$ cat src/rtl/bpu_update_queue_pkg.sv
// Purpose : shared types for the commit->BPU predictor-update path (also used by BPU and commit stage).
// Latency : n/a (types and constants only).
// Backpressure: n/a.
// Contents: PLEN, BPU_UPD_DEPTH default, bpu_update_t {pc, target, is_cond, taken, is_call, is_ret}.
package bpu_update_queue_pkg;

    localparam int PLEN          = 32;
    localparam int BPU_UPD_DEPTH = 8;

    typedef struct packed {
        logic [PLEN-1:0] pc;
        logic [PLEN-1:0] target;
        logic            is_cond;
        logic            taken;
        logic            is_call;
        logic            is_ret;
    } bpu_update_t;

endpackage

$ cat src/rtl/bpu_update_queue_multi_push_fifo.sv
// Purpose : DEPTH-entry bpu_update_t FIFO taking up to NPUSH pre-compacted entries and popping one per cycle.
// Latency : 1 cycle write->head visible; head read combinationally from storage.
// Backpressure: none internally; the caller must not push beyond free space (checked by assertion).
// Ports   : clk_i, rst_ni (async, active-low); push_cnt_i/push_dat_i (entries 0..push_cnt_i-1 valid);
//           pop_i; head_o (entry at read pointer); count_o (registered occupancy).
module bpu_update_queue_multi_push_fifo
    import bpu_update_queue_pkg::*;
#(
    parameter int DEPTH = 8,
    parameter int NPUSH = 4
) (
    input  logic                         clk_i,
    input  logic                         rst_ni,
    input  logic [$clog2(NPUSH+1)-1:0]   push_cnt_i,
    input  bpu_update_t [NPUSH-1:0]      push_dat_i,
    input  logic                         pop_i,
    output bpu_update_t                  head_o,
    output logic [$clog2(DEPTH+1)-1:0]   count_o
);

    localparam int AW  = $clog2(DEPTH);
    localparam int CW  = $clog2(DEPTH+1);
    localparam int PCW = $clog2(NPUSH+1);

    localparam logic [CW-1:0]  DEPTH_C = CW'(DEPTH);
    localparam logic [PCW-1:0] NPUSH_C = PCW'(NPUSH);

    bpu_update_t   mem_q [DEPTH];
    logic [AW-1:0] wr_ptr_q;
    logic [AW-1:0] rd_ptr_q;
    logic [CW-1:0] count_q;
    logic          pop_en;

    assign pop_en  = pop_i && (count_q != '0);
    assign head_o  = mem_q[rd_ptr_q];
    assign count_o = count_q;

    always_ff @(posedge clk_i or negedge rst_ni) begin
        if (!rst_ni) begin
            wr_ptr_q <= '0;
            rd_ptr_q <= '0;
            count_q  <= '0;
            for (int k = 0; k < DEPTH; k++) begin
                mem_q[k] <= '0;
            end
        end else begin
            // Pointer arithmetic is AW bits wide, so a group straddling the end wraps for free.
            for (int j = 0; j < NPUSH; j++) begin
                if (PCW'(j) < push_cnt_i) begin
                    mem_q[wr_ptr_q + AW'(j)] <= push_dat_i[j];
                end
            end
            wr_ptr_q <= wr_ptr_q + AW'(push_cnt_i);
            if (pop_en) begin
                rd_ptr_q <= rd_ptr_q + 1'b1;
            end
            count_q <= count_q + CW'(push_cnt_i) - CW'(pop_en);
        end
    end

`ifndef SYNTHESIS
    always_ff @(posedge clk_i) begin
        if (rst_ni) begin
            assert (count_q <= DEPTH_C)
                else $error("bpu update fifo count overflow");
            assert (push_cnt_i <= NPUSH_C)
                else $error("bpu update fifo push count too large");
        end
    end
`endif

endmodule

$ cat src/rtl/bpu_update_queue.sv
// Purpose : compacts retired control-flow instrs in program order and streams one BPU update per cycle.
// Latency : >=1 cycle commit->update; with BPU_UPD_BYPASS_EN defined, 0 cycles when the queue is empty.
// Backpressure: commit_ready_o high only when a full group fits (registered count); update side is valid-only.
// Ports   : clk_i, rst_ni; commit_*_i per-slot retire info, commit_ready_o;
//           update_valid_o + update_{pc,target,is_cond,taken,is_call,is_ret}_o (zero when invalid);
//           occupancy_o (registered entry count).
// Option  : macro BPU_UPD_BYPASS_EN enables the empty-queue same-cycle bypass.
module bpu_update_queue
    import bpu_update_queue_pkg::*;
#(
    parameter int COMMIT_WIDTH = 4,
    parameter int DEPTH        = BPU_UPD_DEPTH
) (
    input  logic                                clk_i,
    input  logic                                rst_ni,
    input  logic [COMMIT_WIDTH-1:0]             commit_valid_i,
    output logic                                commit_ready_o,
    input  logic [COMMIT_WIDTH-1:0]             commit_is_br_i,
    input  logic [COMMIT_WIDTH-1:0][PLEN-1:0]   commit_pc_i,
    input  logic [COMMIT_WIDTH-1:0]             commit_is_cond_i,
    input  logic [COMMIT_WIDTH-1:0]             commit_taken_i,
    input  logic [COMMIT_WIDTH-1:0][PLEN-1:0]   commit_target_i,
    input  logic [COMMIT_WIDTH-1:0]             commit_is_call_i,
    input  logic [COMMIT_WIDTH-1:0]             commit_is_ret_i,
    output logic                                update_valid_o,
    output logic [PLEN-1:0]                     update_pc_o,
    output logic [PLEN-1:0]                     update_target_o,
    output logic                                update_is_cond_o,
    output logic                                update_taken_o,
    output logic                                update_is_call_o,
    output logic                                update_is_ret_o,
    output logic [$clog2(DEPTH+1)-1:0]          occupancy_o
);

    localparam int CNTW = $clog2(DEPTH+1);
    localparam int PCW  = $clog2(COMMIT_WIDTH+1);
    localparam int IDXW = (COMMIT_WIDTH > 1) ? $clog2(COMMIT_WIDTH) : 1;

    localparam logic [CNTW-1:0] READY_MAX = CNTW'(DEPTH - COMMIT_WIDTH);

    logic [CNTW-1:0]                count_q;
    logic [COMMIT_WIDTH-1:0]        acc_mask;
    logic [COMMIT_WIDTH-1:0]        push_mask;
    logic [COMMIT_WIDTH-1:0]        byp_mask;
    logic                           byp_en;
    bpu_update_t [COMMIT_WIDTH-1:0] slot_dat;
    bpu_update_t [COMMIT_WIDTH-1:0] comp_dat;
    logic [PCW-1:0]                 push_cnt;
    logic                           queue_nonempty;
    bpu_update_t                    head_dat;
    bpu_update_t                    out_dat;

    // Ready from registered count only: a same-cycle pop earns no credit.
    assign commit_ready_o = (count_q <= READY_MAX);
    assign acc_mask       = commit_valid_i & commit_is_br_i & {COMMIT_WIDTH{commit_ready_o}};
    assign queue_nonempty = (count_q != '0);

    always_comb begin
        for (int i = 0; i < COMMIT_WIDTH; i++) begin
            slot_dat[i].pc      = commit_pc_i[i];
            slot_dat[i].target  = commit_target_i[i];
            slot_dat[i].is_cond = commit_is_cond_i[i];
            slot_dat[i].taken   = commit_taken_i[i];
            slot_dat[i].is_call = commit_is_call_i[i];
            slot_dat[i].is_ret  = commit_is_ret_i[i];
        end
    end

`ifdef BPU_UPD_BYPASS_EN
    bpu_update_t byp_dat;

    // Lowest accepted slot goes straight out when nothing older is queued.
    assign byp_en   = !queue_nonempty && (acc_mask != '0);
    assign byp_mask = byp_en ? (acc_mask & (~acc_mask + COMMIT_WIDTH'(1))) : '0;

    always_comb begin
        byp_dat = '0;
        for (int i = 0; i < COMMIT_WIDTH; i++) begin
            if (byp_mask[i]) begin
                byp_dat = slot_dat[i];
            end
        end
    end
`else
    assign byp_en   = 1'b0;
    assign byp_mask = '0;
`endif

    assign push_mask = acc_mask & ~byp_mask;

    // Running prefix count of pushed slots gives each slot its write offset, closing holes.
    always_comb begin
        push_cnt = '0;
        comp_dat = '0;
        for (int i = 0; i < COMMIT_WIDTH; i++) begin
            if (push_mask[i]) begin
                comp_dat[push_cnt[IDXW-1:0]] = slot_dat[i];
                push_cnt                     = push_cnt + 1'b1;
            end
        end
    end

    bpu_update_queue_multi_push_fifo #(
        .DEPTH (DEPTH),
        .NPUSH (COMMIT_WIDTH)
    ) u_fifo (
        .clk_i      (clk_i),
        .rst_ni     (rst_ni),
        .push_cnt_i (push_cnt),
        .push_dat_i (comp_dat),
        .pop_i      (queue_nonempty),
        .head_o     (head_dat),
        .count_o    (count_q)
    );

    always_comb begin
        out_dat = '0;
        if (queue_nonempty) begin
            out_dat = head_dat;
        end
`ifdef BPU_UPD_BYPASS_EN
        else if (byp_en) begin
            out_dat = byp_dat;
        end
`endif
    end

    assign update_valid_o   = queue_nonempty || byp_en;
    assign update_pc_o      = out_dat.pc;
    assign update_target_o  = out_dat.target;
    assign update_is_cond_o = out_dat.is_cond;
    assign update_taken_o   = out_dat.taken;
    assign update_is_call_o = out_dat.is_call;
    assign update_is_ret_o  = out_dat.is_ret;
    assign occupancy_o      = count_q;

endmodule
$ cat config.mk
export PLATFORM = ihp-sg13g2
export DESIGN_NAME = bpu_update_queue
export DESIGN_NICKNAME = d
export VERILOG_FILES = /design/src/rtl/bpu_update_queue_pkg.sv /design/src/rtl/bpu_update_queue_multi_push_fifo.sv /design/src/rtl/bpu_update_queue.sv
export SDC_FILE = /design/constraint.sdc
export NUM_CORES = 2
export LEC_CHECK = 0
export ABC_AREA = 1
export BUFFER_PORTS_ARGS = -buffer_cell sg13g2_buf_2
export CAP_MARGIN = 20
export CORE_ASPECT_RATIO = 1.2
export CORE_UTILIZATION = 45
export DETAILED_ROUTE_END_ITERATION = 8
export PLACE_DENSITY = 0.66
export SYNTH_ARGS = -nofsm -noshare
export SYNTH_HDL_FRONTEND = slang
export SYNTH_SLANG_ARGS = --single-unit
export TNS_END_PERCENT = 10
$ cat constraint.sdc
create_clock -name clk_i -period 2.35 [get_ports clk_i]
set_input_delay 0.3525 -clock clk_i [delete_from_list [all_inputs] [get_ports clk_i]]
set_output_delay 0.3525 -clock clk_i [all_outputs]
set_load 0.01 [all_outputs]
$ cat ihp-sg13g2_excerpts/config.mk
# Excerpt of ihp-sg13g2/config.mk
# The design's config.mk overrides what is set with ?=.
export DONT_USE_CELLS += \
sg13g2_lgcp_1 \
sg13g2_sighold \
sg13g2_slgcp_1 \
sg13g2_dfrbp_2
export MIN_ROUTING_LAYER    ?= Metal2
export MAX_ROUTING_LAYER    ?= Metal5
$ cat ihp-sg13g2_excerpts/tech.lef
# Excerpt of ihp-sg13g2/lef/sg13g2_tech.lef
LAYER Metal1
  TYPE ROUTING ;
  DIRECTION HORIZONTAL ;
  PITCH 0.42 ;
  WIDTH 0.16 ;
END Metal1
LAYER Metal2
  TYPE ROUTING ;
  DIRECTION VERTICAL ;
  PITCH 0.48 ;
  WIDTH 0.20 ;
END Metal2
LAYER Metal3
  TYPE ROUTING ;
  DIRECTION HORIZONTAL ;
  PITCH 0.42 ;
  WIDTH 0.20 ;
END Metal3
LAYER Metal4
  TYPE ROUTING ;
  DIRECTION VERTICAL ;
  PITCH 0.48 ;
  WIDTH 0.20 ;
END Metal4
LAYER Metal5
  TYPE ROUTING ;
  DIRECTION HORIZONTAL ;
  PITCH 0.42 ;
  WIDTH 0.20 ;
END Metal5
# Excerpt of ihp-sg13g2/lef/sg13g2_stdcell.lef
SITE CoreSite
  CLASS CORE ;
  SIZE 0.48 BY 3.78 ;
END CoreSite
$ cat ihp-sg13g2_excerpts/setRC.tcl
# Excerpt of ihp-sg13g2/setRC.tcl
# Resistance in kohm and capacitance in pF, per um of wire. Final timing uses extracted values instead.
set_layer_rc -layer Metal2 -resistance 2.53519E-03 -capacitance 1.69121E-04
set_layer_rc -layer Metal3 -resistance 1.54329E-03 -capacitance 1.82832E-04
set_layer_rc -layer Metal4 -resistance 6.31424E-04 -capacitance 1.66454E-04
set_layer_rc -layer Metal5 -resistance 6.84051E-04 -capacitance 8.57431E-05
set_wire_rc -signal -resistance 2.07259E-03 -capacitance 1.73072E-04
set_wire_rc -clock -resistance 2.48603E-03 -capacitance 1.44812E-04
$ cat ihp-sg13g2_excerpts/cells.lib
/* An excerpt, not the whole library; the values are those that the flow read. Cells: for some kinds
   of gate, the type with the most total area after synthesis. Some cells of the worst setup path
   after synthesis are included. Some of that path's arcs have their delay table, with only the
   index points near the path's slews and loads. The other tables are samples, cut to their first
   index points. Everything else is left out. */
/* ihp-sg13g2/lib/sg13g2_stdcell_typ_1p20V_25C.lib */
library (sg13g2_stdcell_typ_1p20V_25C) {
  delay_model : table_lookup;
  capacitive_load_unit (1,pf);
  leakage_power_unit : "1pW";
  time_unit : "1ns";
  voltage_unit : "1V";
  nom_temperature : 25;
  nom_voltage : 1.2;
  operating_conditions (sg13g2_stdcell_typ_1p20V_25C) {
    process : 1;
    temperature : 25;
    voltage : 1.2;
  }
  power_lut_template (POWER_7x7ds1) {
    variable_1 : input_transition_time;
    variable_2 : total_output_net_capacitance;
  }
  lu_table_template (TIMING_DELAY_7x7ds1) {
    variable_1 : input_net_transition;
    variable_2 : total_output_net_capacitance;
  }
  power_lut_template (passive_POWER_7x1ds1) {
    variable_1 : input_transition_time;
  }
  cell (sg13g2_a22oi_1) {
    area : 10.8486;
    cell_leakage_power : 138.865;
    pin (Y) {
      direction : "output";
      function : "!((A1*A2)+(B1*B2))";
      max_capacitance : 0.3;
    }
    pin (A1) {
      direction : "input";
      capacitance : 0.00310361;
    }
    pin (A2) {
      direction : "input";
      capacitance : 0.00309569;
    }
    pin (B1) {
      direction : "input";
      capacitance : 0.00303787;
    }
    pin (B2) {
      direction : "input";
      capacitance : 0.00301539;
    }
  }
  cell (sg13g2_buf_2) {
    area : 9.072;
    pin (X) {
      direction : "output";
      function : "A";
      max_capacitance : 0.6;
      timing () {
        related_pin : "A";
        timing_sense : positive_unate;
        timing_type : combinational;
        cell_rise (TIMING_DELAY_7x7ds1) {
          index_1 ("0.0186, 0.0966");
          index_2 ("0.001, 0.0468");
          values ( \
            "0.0560683, 0.126202", \
            "0.0935084, 0.164723" \
          );
        }
      }
    }
    pin (A) {
      direction : "input";
      capacitance : 0.00261926;
    }
  }
  cell (sg13g2_buf_8) {
    area : 23.5872;
    cell_leakage_power : 692.69;
    pin (X) {
      direction : "output";
      function : "A";
      max_capacitance : 2.4;
    }
    pin (A) {
      direction : "input";
      capacitance : 0.00856578;
    }
  }
  cell (sg13g2_dfrbpq_1) {
    area : 48.9888;
    cell_leakage_power : 510.516;
    pin (Q) {
      direction : "output";
      function : "IQ";
      max_capacitance : 0.3;
    }
    pin (CLK) {
      direction : "input";
      capacitance : 0.00276968;
      internal_power () {
        rise_power (passive_POWER_7x1ds1) {
          index_1 ("0.0186, 0.0966, 0.174");
          values ( \
            "0.0110468, 0.0106605, 0.0106869" \
          );
        }
      }
    }
    pin (D) {
      direction : "input";
      capacitance : 0.00141962;
    }
    pin (RESET_B) {
      direction : "input";
      capacitance : 0.00508666;
    }
    ff (IQ,IQN) {
      clear : "RESET_B'";
      clocked_on : "CLK";
      next_state : "D";
    }
  }
  cell (sg13g2_nand2_1) {
    area : 7.2576;
    cell_leakage_power : 81.2456;
    pin (Y) {
      direction : "output";
      function : "!(A*B)";
      max_capacitance : 0.3;
      timing () {
        related_pin : "B";
        timing_sense : negative_unate;
        timing_type : combinational;
        cell_fall (TIMING_DELAY_7x7ds1) {
          index_1 ("0.0186, 0.0966, 0.174");
          index_2 ("0.001, 0.0234");
          values ( \
            "0.0350609, 0.128175", \
            "0.0596944, 0.16506", \
            "0.0739712, 0.196359" \
          );
        }
      }
      internal_power () {
        related_pin : "B";
        rise_power (POWER_7x7ds1) {
          index_1 ("0.0186, 0.0966, 0.174");
          index_2 ("0.001, 0.0234, 0.039");
          values ( \
            "0.00191815, 0.00206323, 0.00203896", \
            "0.00176814, 0.00192937, 0.00193448", \
            "0.00188254, 0.00186873, 0.00190522" \
          );
        }
      }
    }
    pin (A) {
      direction : "input";
      capacitance : 0.00288593;
    }
    pin (B) {
      direction : "input";
      capacitance : 0.00297812;
    }
  }
  cell (sg13g2_nor2_1) {
    area : 7.2576;
    pin (Y) {
      direction : "output";
      function : "!(A+B)";
      max_capacitance : 0.3;
      timing () {
        related_pin : "B";
        timing_sense : negative_unate;
        timing_type : combinational;
        cell_fall (TIMING_DELAY_7x7ds1) {
          index_1 ("0.0186, 0.0966");
          index_2 ("0.001, 0.0234, 0.039");
          values ( \
            "0.0219387, 0.0737406, 0.108211", \
            "0.0431965, 0.119781, 0.157191" \
          );
        }
      }
    }
    pin (A) {
      direction : "input";
      capacitance : 0.00304068;
    }
    pin (B) {
      direction : "input";
      capacitance : 0.00291906;
    }
  }
  cell (sg13g2_nor2b_1) {
    area : 9.072;
    cell_leakage_power : 130.258;
    pin (Y) {
      direction : "output";
      function : "!(A+!B_N)";
      max_capacitance : 0.3;
    }
    pin (A) {
      direction : "input";
      capacitance : 0.00292348;
    }
    pin (B_N) {
      direction : "input";
      capacitance : 0.00226593;
    }
  }
  cell (sg13g2_o21ai_1) {
    area : 9.072;
    pin (Y) {
      direction : "output";
      function : "!((A1+A2)*B1)";
      max_capacitance : 0.3;
      timing () {
        related_pin : "A1";
        timing_sense : negative_unate;
        timing_type : combinational;
        cell_rise (TIMING_DELAY_7x7ds1) {
          index_1 ("0.0186, 0.0966");
          index_2 ("0.001, 0.0234");
          values ( \
            "0.0668415, 0.223627", \
            "0.0953483, 0.256032" \
          );
        }
      }
    }
    pin (A1) {
      direction : "input";
      capacitance : 0.00337155;
    }
    pin (A2) {
      direction : "input";
      capacitance : 0.0033406;
    }
    pin (B1) {
      direction : "input";
      capacitance : 0.00320963;
    }
  }
}
---- Use of the excerpt's cells after synthesis ----
instances and area
  cell type         count  area (sq um)
  dfrbpq_1          554    27139.8
  nand2_1           2578   18710.1
  nor2b_1           690    6259.7
  nor2_1            560    4064.3
  buf_8             141    3325.8
  buf_2             351    3184.3
  a22oi_1           162    1757.5
  o21ai_1           134    1215.6
  other types (18)  3106   28462.5
  all cells         8276   94119.5

---- Worst setup path after synthesis, arc by arc ----
No wires, ideal clock.
start of the path
  path kind ............................... input -> register
  arrival at the input port ............... 0.3525 ns
arcs
  cell type  arc    transitions  input slew (ns)  load capacitance (pF)  arc delay (ns)  output arrival (ns)
  nand2_1    B->Y   fall->rise   0.0000           0.0083                 0.0397          0.3922
  inv_1      A->Y   rise->fall   0.0433           0.0036                 0.0330          0.4253
  buf_4      A->X   fall->fall   0.0224           0.0263                 0.0818          0.5071
  o21ai_1    A1->Y  fall->rise   0.0349           0.0027                 0.0845          0.5916
  buf_2      A->X   rise->rise   0.0664           0.0144                 0.0997          0.6913
  buf_8      A->X   rise->rise   0.0427           0.0268                 0.0777          0.7690
  nor2_1     B->Y   rise->fall   0.0279           0.0055                 0.0355          0.8044
  nand2_2    A->Y   fall->rise   0.0300           0.0088                 0.0349          0.8394
  nand3_1    A->Y   rise->fall   0.0524           0.0079                 0.0985          0.9379
  nand2_1    A->Y   fall->rise   0.0932           0.0029                 0.0500          0.9880
  nand3_1    A->Y   rise->fall   0.0379           0.0084                 0.0963          1.0843
  buf_8      A->X   fall->fall   0.0952           0.0475                 0.1162          1.2005
  buf_16     A->X   fall->fall   0.0354           0.0590                 0.0815          1.2819
  buf_8      A->X   fall->fall   0.0274           0.0248                 0.0757          1.3576
  buf_8      A->X   fall->fall   0.0252           0.0590                 0.0866          1.4442
  buf_8      A->X   fall->fall   0.0375           0.0284                 0.0818          1.5260
  nand3_1    A->Y   fall->rise   0.0268           0.0031                 0.0343          1.5602
  nand2_1    B->Y   rise->fall   0.0443           0.0028                 0.0512          1.6114
  nand3_1    A->Y   fall->rise   0.0314           0.0014                 0.0307          1.6421
at the end point
  arrival time ............................ 1.6421 ns
  required time ........................... 2.2305 ns
  slack ................................... 0.5884 ns

==> flow_metrics.env <==
export IMPL_holdPathEnd="u_fifo.mem_q[235]$_DFF_PN0_"
export IMPL_hold_path_class="in2reg"
export IMPL_pin_count=356
export IMPL_cts_buffers=87
export IMPL_power_density_mw_per_mm2=446
export IMPL_overflow=0
export IMPL_synth_cells=8276
export IMPL_grt_antenna_before_repair=1
export IMPL_grt_util_all_layers_pct=17.5
export IMPL_syn_area_mm2=0.0941
export IMPL_critPathMaxFanout=8
export IMPL_ff_latch_area_mm2=0.0271
export IMPL_final_core_util_pct=52.5
export IMPL_finClkSkew_ns=0.0104
export IMPL_antennaDiodeCount=0
export IMPL_use_metal4_pct=2.86
export IMPL_timing_final_crit_period_ns=2.31
export IMPL_critPathMaxStageDelay_ns=0.23
export IMPL_core_area_mm2=0.208
export IMPL_r2r_cells=18
export IMPL_wl_per_cell_um=36.4
export IMPL_first_pass_iters=5
export IMPL_netlist_area_leader_share_pct=28.8
export IMPL_yosysSeqAreaShare_pct=28.8
export IMPL_violations="fanout limit"
export IMPL_clkLatencyLatePin_ns=0.36
export IMPL_die_h_um=536
export IMPL_r2r_start="u_fifo.count_o[3]$_DFF_PN0_"
export IMPL_ys_ff_latch=554
export IMPL_setup_worst_path_class="reg2reg"
export IMPL_clock_sinks=554
export IMPL_nNetsFinal=9646
export IMPL_path_clk_slew_ns=0.03
export IMPL_syn_to_final_growth_pct=16.0
export IMPL_grt_busiest_layer="Metal2"
export IMPL_preCtsSetupSlack_ns=-0.232
export IMPL_syn_nets=8558
export IMPL_grt_pass1_wl_um=484000
export IMPL_ys_warn_count=1
export IMPL_drc=0
export IMPL_finalSetupViolCount=0
export IMPL_drt_iter0_drc=6285
export IMPL_rows=132
export IMPL_fin_crit_sh_pct=98.2
export IMPL_path_delay_family="simple AND/OR/NAND/NOR gates"
export IMPL_via_per_inst=6.81
export IMPL_critPathRequiredTime_ns=2.58
export IMPL_maxSlewHeadroom_pct=78.3
export IMPL_timing_final_ws_setup_ns=0.0412
export IMPL_hpwlAfterDp_um=271000
export IMPL_fillers=12700
export IMPL_num_vias=63900
export IMPL_r2r_slack_ns=0.04
export IMPL_outcome="complete, but fails checks"
export IMPL_ys_types=26
export IMPL_clock_path_buffers=3
export IMPL_portBuffers=355
export IMPL_worstPathArrival_ns=2.53
export IMPL_crit_path_end_kind="flip-flop"
export IMPL_crit_chain="nor2_2 -> nand2_2 -> nand2_2 -> nand3_1 -> nand2_2 -> nand2_1 -> nand2_1 -> nand3_1 -> buf_4 -> buf_1 -> buf_1 -> buf_2 -> buf_1 -> nor2_1 -> nor2b_1 -> nand2_1 -> nand2_1 -> nand3_1"
export IMPL_cts_root_buffer="buf_16"
export IMPL_yosysTopAreaCell="dfrbpq_1"
export IMPL_rr_endpoint="u_fifo.mem_q[355]$_DFF_PN0_"
export IMPL_min_from="commit_target_i[123]"
export IMPL_start_util_pct=45.2
export IMPL_critPathMostFrequentCell="nand2_1"
export IMPL_use_metal2_pct=40.0
export IMPL_grt_use_metal3_pct=28.1
export IMPL_cp_start_kind="flip-flop"
export IMPL_crit_buf_inv=5
export IMPL_taps=0
export IMPL_drtAntennaViolNets=0
export IMPL_drv_fanout=1
export IMPL_ir_worst_vdd_v=0.0340
export IMPL_rsz0062_at_grt="true"
export IMPL_synth_avg_cell_area_um2=11.4
export IMPL_ys_top_cells_by_area="dfrbpq_1 (29%), nand2_1 (20%), nand3_1 (18%), nor2b_1 (6.7%), nor2_1 (4.3%)"
export IMPL_worst_pin_slew_ns=0.543
export IMPL_maxCapViolCount=0
export IMPL_hold_depth=3
export IMPL_max_clock_freq_mhz=433
export IMPL_drive_gt1_share_pct=13.8
export IMPL_tritoncts="built"
export IMPL_slew_violations=0
export IMPL_die_w_um=453
export IMPL_die_area_mm2=0.243
export IMPL_grt_pass1_vias=59000
export IMPL_gp_congestion=0.594
export IMPL_routed_wl_um=341000
export IMPL_multi_input_area_mm2=0.0550
export IMPL_leakagePower_nw=6790
export IMPL_htreeDepth=4
export IMPL_grt_start_max_net_pins=17
export IMPL_cpMaxStageDelayCell="buf_1"
export IMPL_final_hold_viol_count=0
==> kinds of logic after synthesis <==
kind of cell	Yosys count	share of synthesized area, %
buf+inv	1114	12.7
xor+xnor	13	0.200
flops	554	28.8
simple gates	6149	53.6
compound gates	446	4.60
==> state kept, by name, indices dropped and copies added (netlist names) <==
name             count
u_fifo.count_o       4
u_fifo.wr_ptr_q      3
u_fifo.rd_ptr_q      3
u_fifo.mem_q       544
==> worst reg2reg max path: cells and delay by family (launching register included) <==
kind          cells  stage delay, ns
simple gates     13            1.26
flops             1            0.20
buf+inv           5            0.73
==> worst max-delay path by stage <==
stage / cells after the start / to / start / slack (ns)
after floorplan: 19 / u_fifo.mem_q[483]$_DFF_PN0_ / commit_is_br_i[0] / 0.59
after detailed placement: 13 / u_fifo.mem_q[287]$_DFF_PN0_ / commit_is_br_i[1] / -0.23
final: 18 / u_fifo.mem_q[355]$_DFF_PN0_ / u_fifo.count_o[3]$_DFF_PN0_ / 0.04
after global placement: 14 / u_fifo.mem_q[304]$_DFF_PN0_ / commit_is_br_i[0] / -0.18
after global routing: 18 / u_fifo.mem_q[353]$_DFF_PN0_ / u_fifo.count_o[2]$_DFF_PN0_ / -0.04
after CTS: 10 / update_target_o[1] / u_fifo.rd_ptr_q[1]$_DFFE_PN0P_ / 0.005
==> placed cells by master (no fill, tap or decap), drive strengths merged <==
master,instances
nand3,1908
nand2,2590
a21oi,150
buf,2089
dfrbpq,554
inv,122
nand2b,275
and3,68
nand4,30
nor3,16
and2,9
a22oi,162
xnor2,9
xor2,4
nor2,563
o21ai,134
nor2b,690
==> final cells by class <==
cell class / count / area share [%]
clock buffers: 98 / 4.07
inverters: 122 / 0.630
multi-input cells: 6608 / 50.4
flip-flops and latches: 554 / 24.9
repair buffers: 1991 / 20.0
==> metal layers <==
metal / up-vias / wire [µm]
Metal1: 29300 / -
Metal2: 29600 / 145000
Metal3: 4681 / 150000
Metal4: 253 / 42300
Metal5: - / 3650
==> synth_stat cells (all sizes together) <==
cell and n:
a21oi 150, a22oi 162, and2 9, and3 68, buf 992, dfrbpq 554, inv 122, nand2 2590
nand2b 275, nand3 1908, nand4 30, nor2 563, nor2b 690, nor3 16, o21ai 134, xnor2 9
xor2 4
==> power breakdown <==
group	switching, mW	internal (mW)
clock network	3.30	6.05
registers	1.29	17.8
logic	12.2	8.06
==> repair_timing <==
| item | CTS | global route |
|---|---|---|
| setup buffers | 0 | 6 |
| setup endpoints to repair | 46 | 181 |
| hold buffers | 0 | 0 |
| pin swaps | 0 | 5 |
| resized for setup | 3 | 23 |
==> per-stage QoR <==
| stage | hold WS (ns) | power (mW) | TNS, ns | cell area (µm²) | std cells |
|---|---|---|---|---|---|
| after global routing | 0.165 | 50.6 | -0.186 | 109000 | 9373 |
| after detailed placement | 0.286 | 38.8 | -29.91 | 105000 | 9269 |
| final | 0.252 | 48.7 | 0 | 109000 | 9373 |
| after CTS | 0.163 | 48.0 | 0 | 109000 | 9367 |
| after global placement | 0.286 | 38.4 | -14.46 | 105000 | 9267 |
| after floorplan | 0.272 | 30.2 | 0 | 94100 | 8276 |
(Power assumes the default switching activity.)
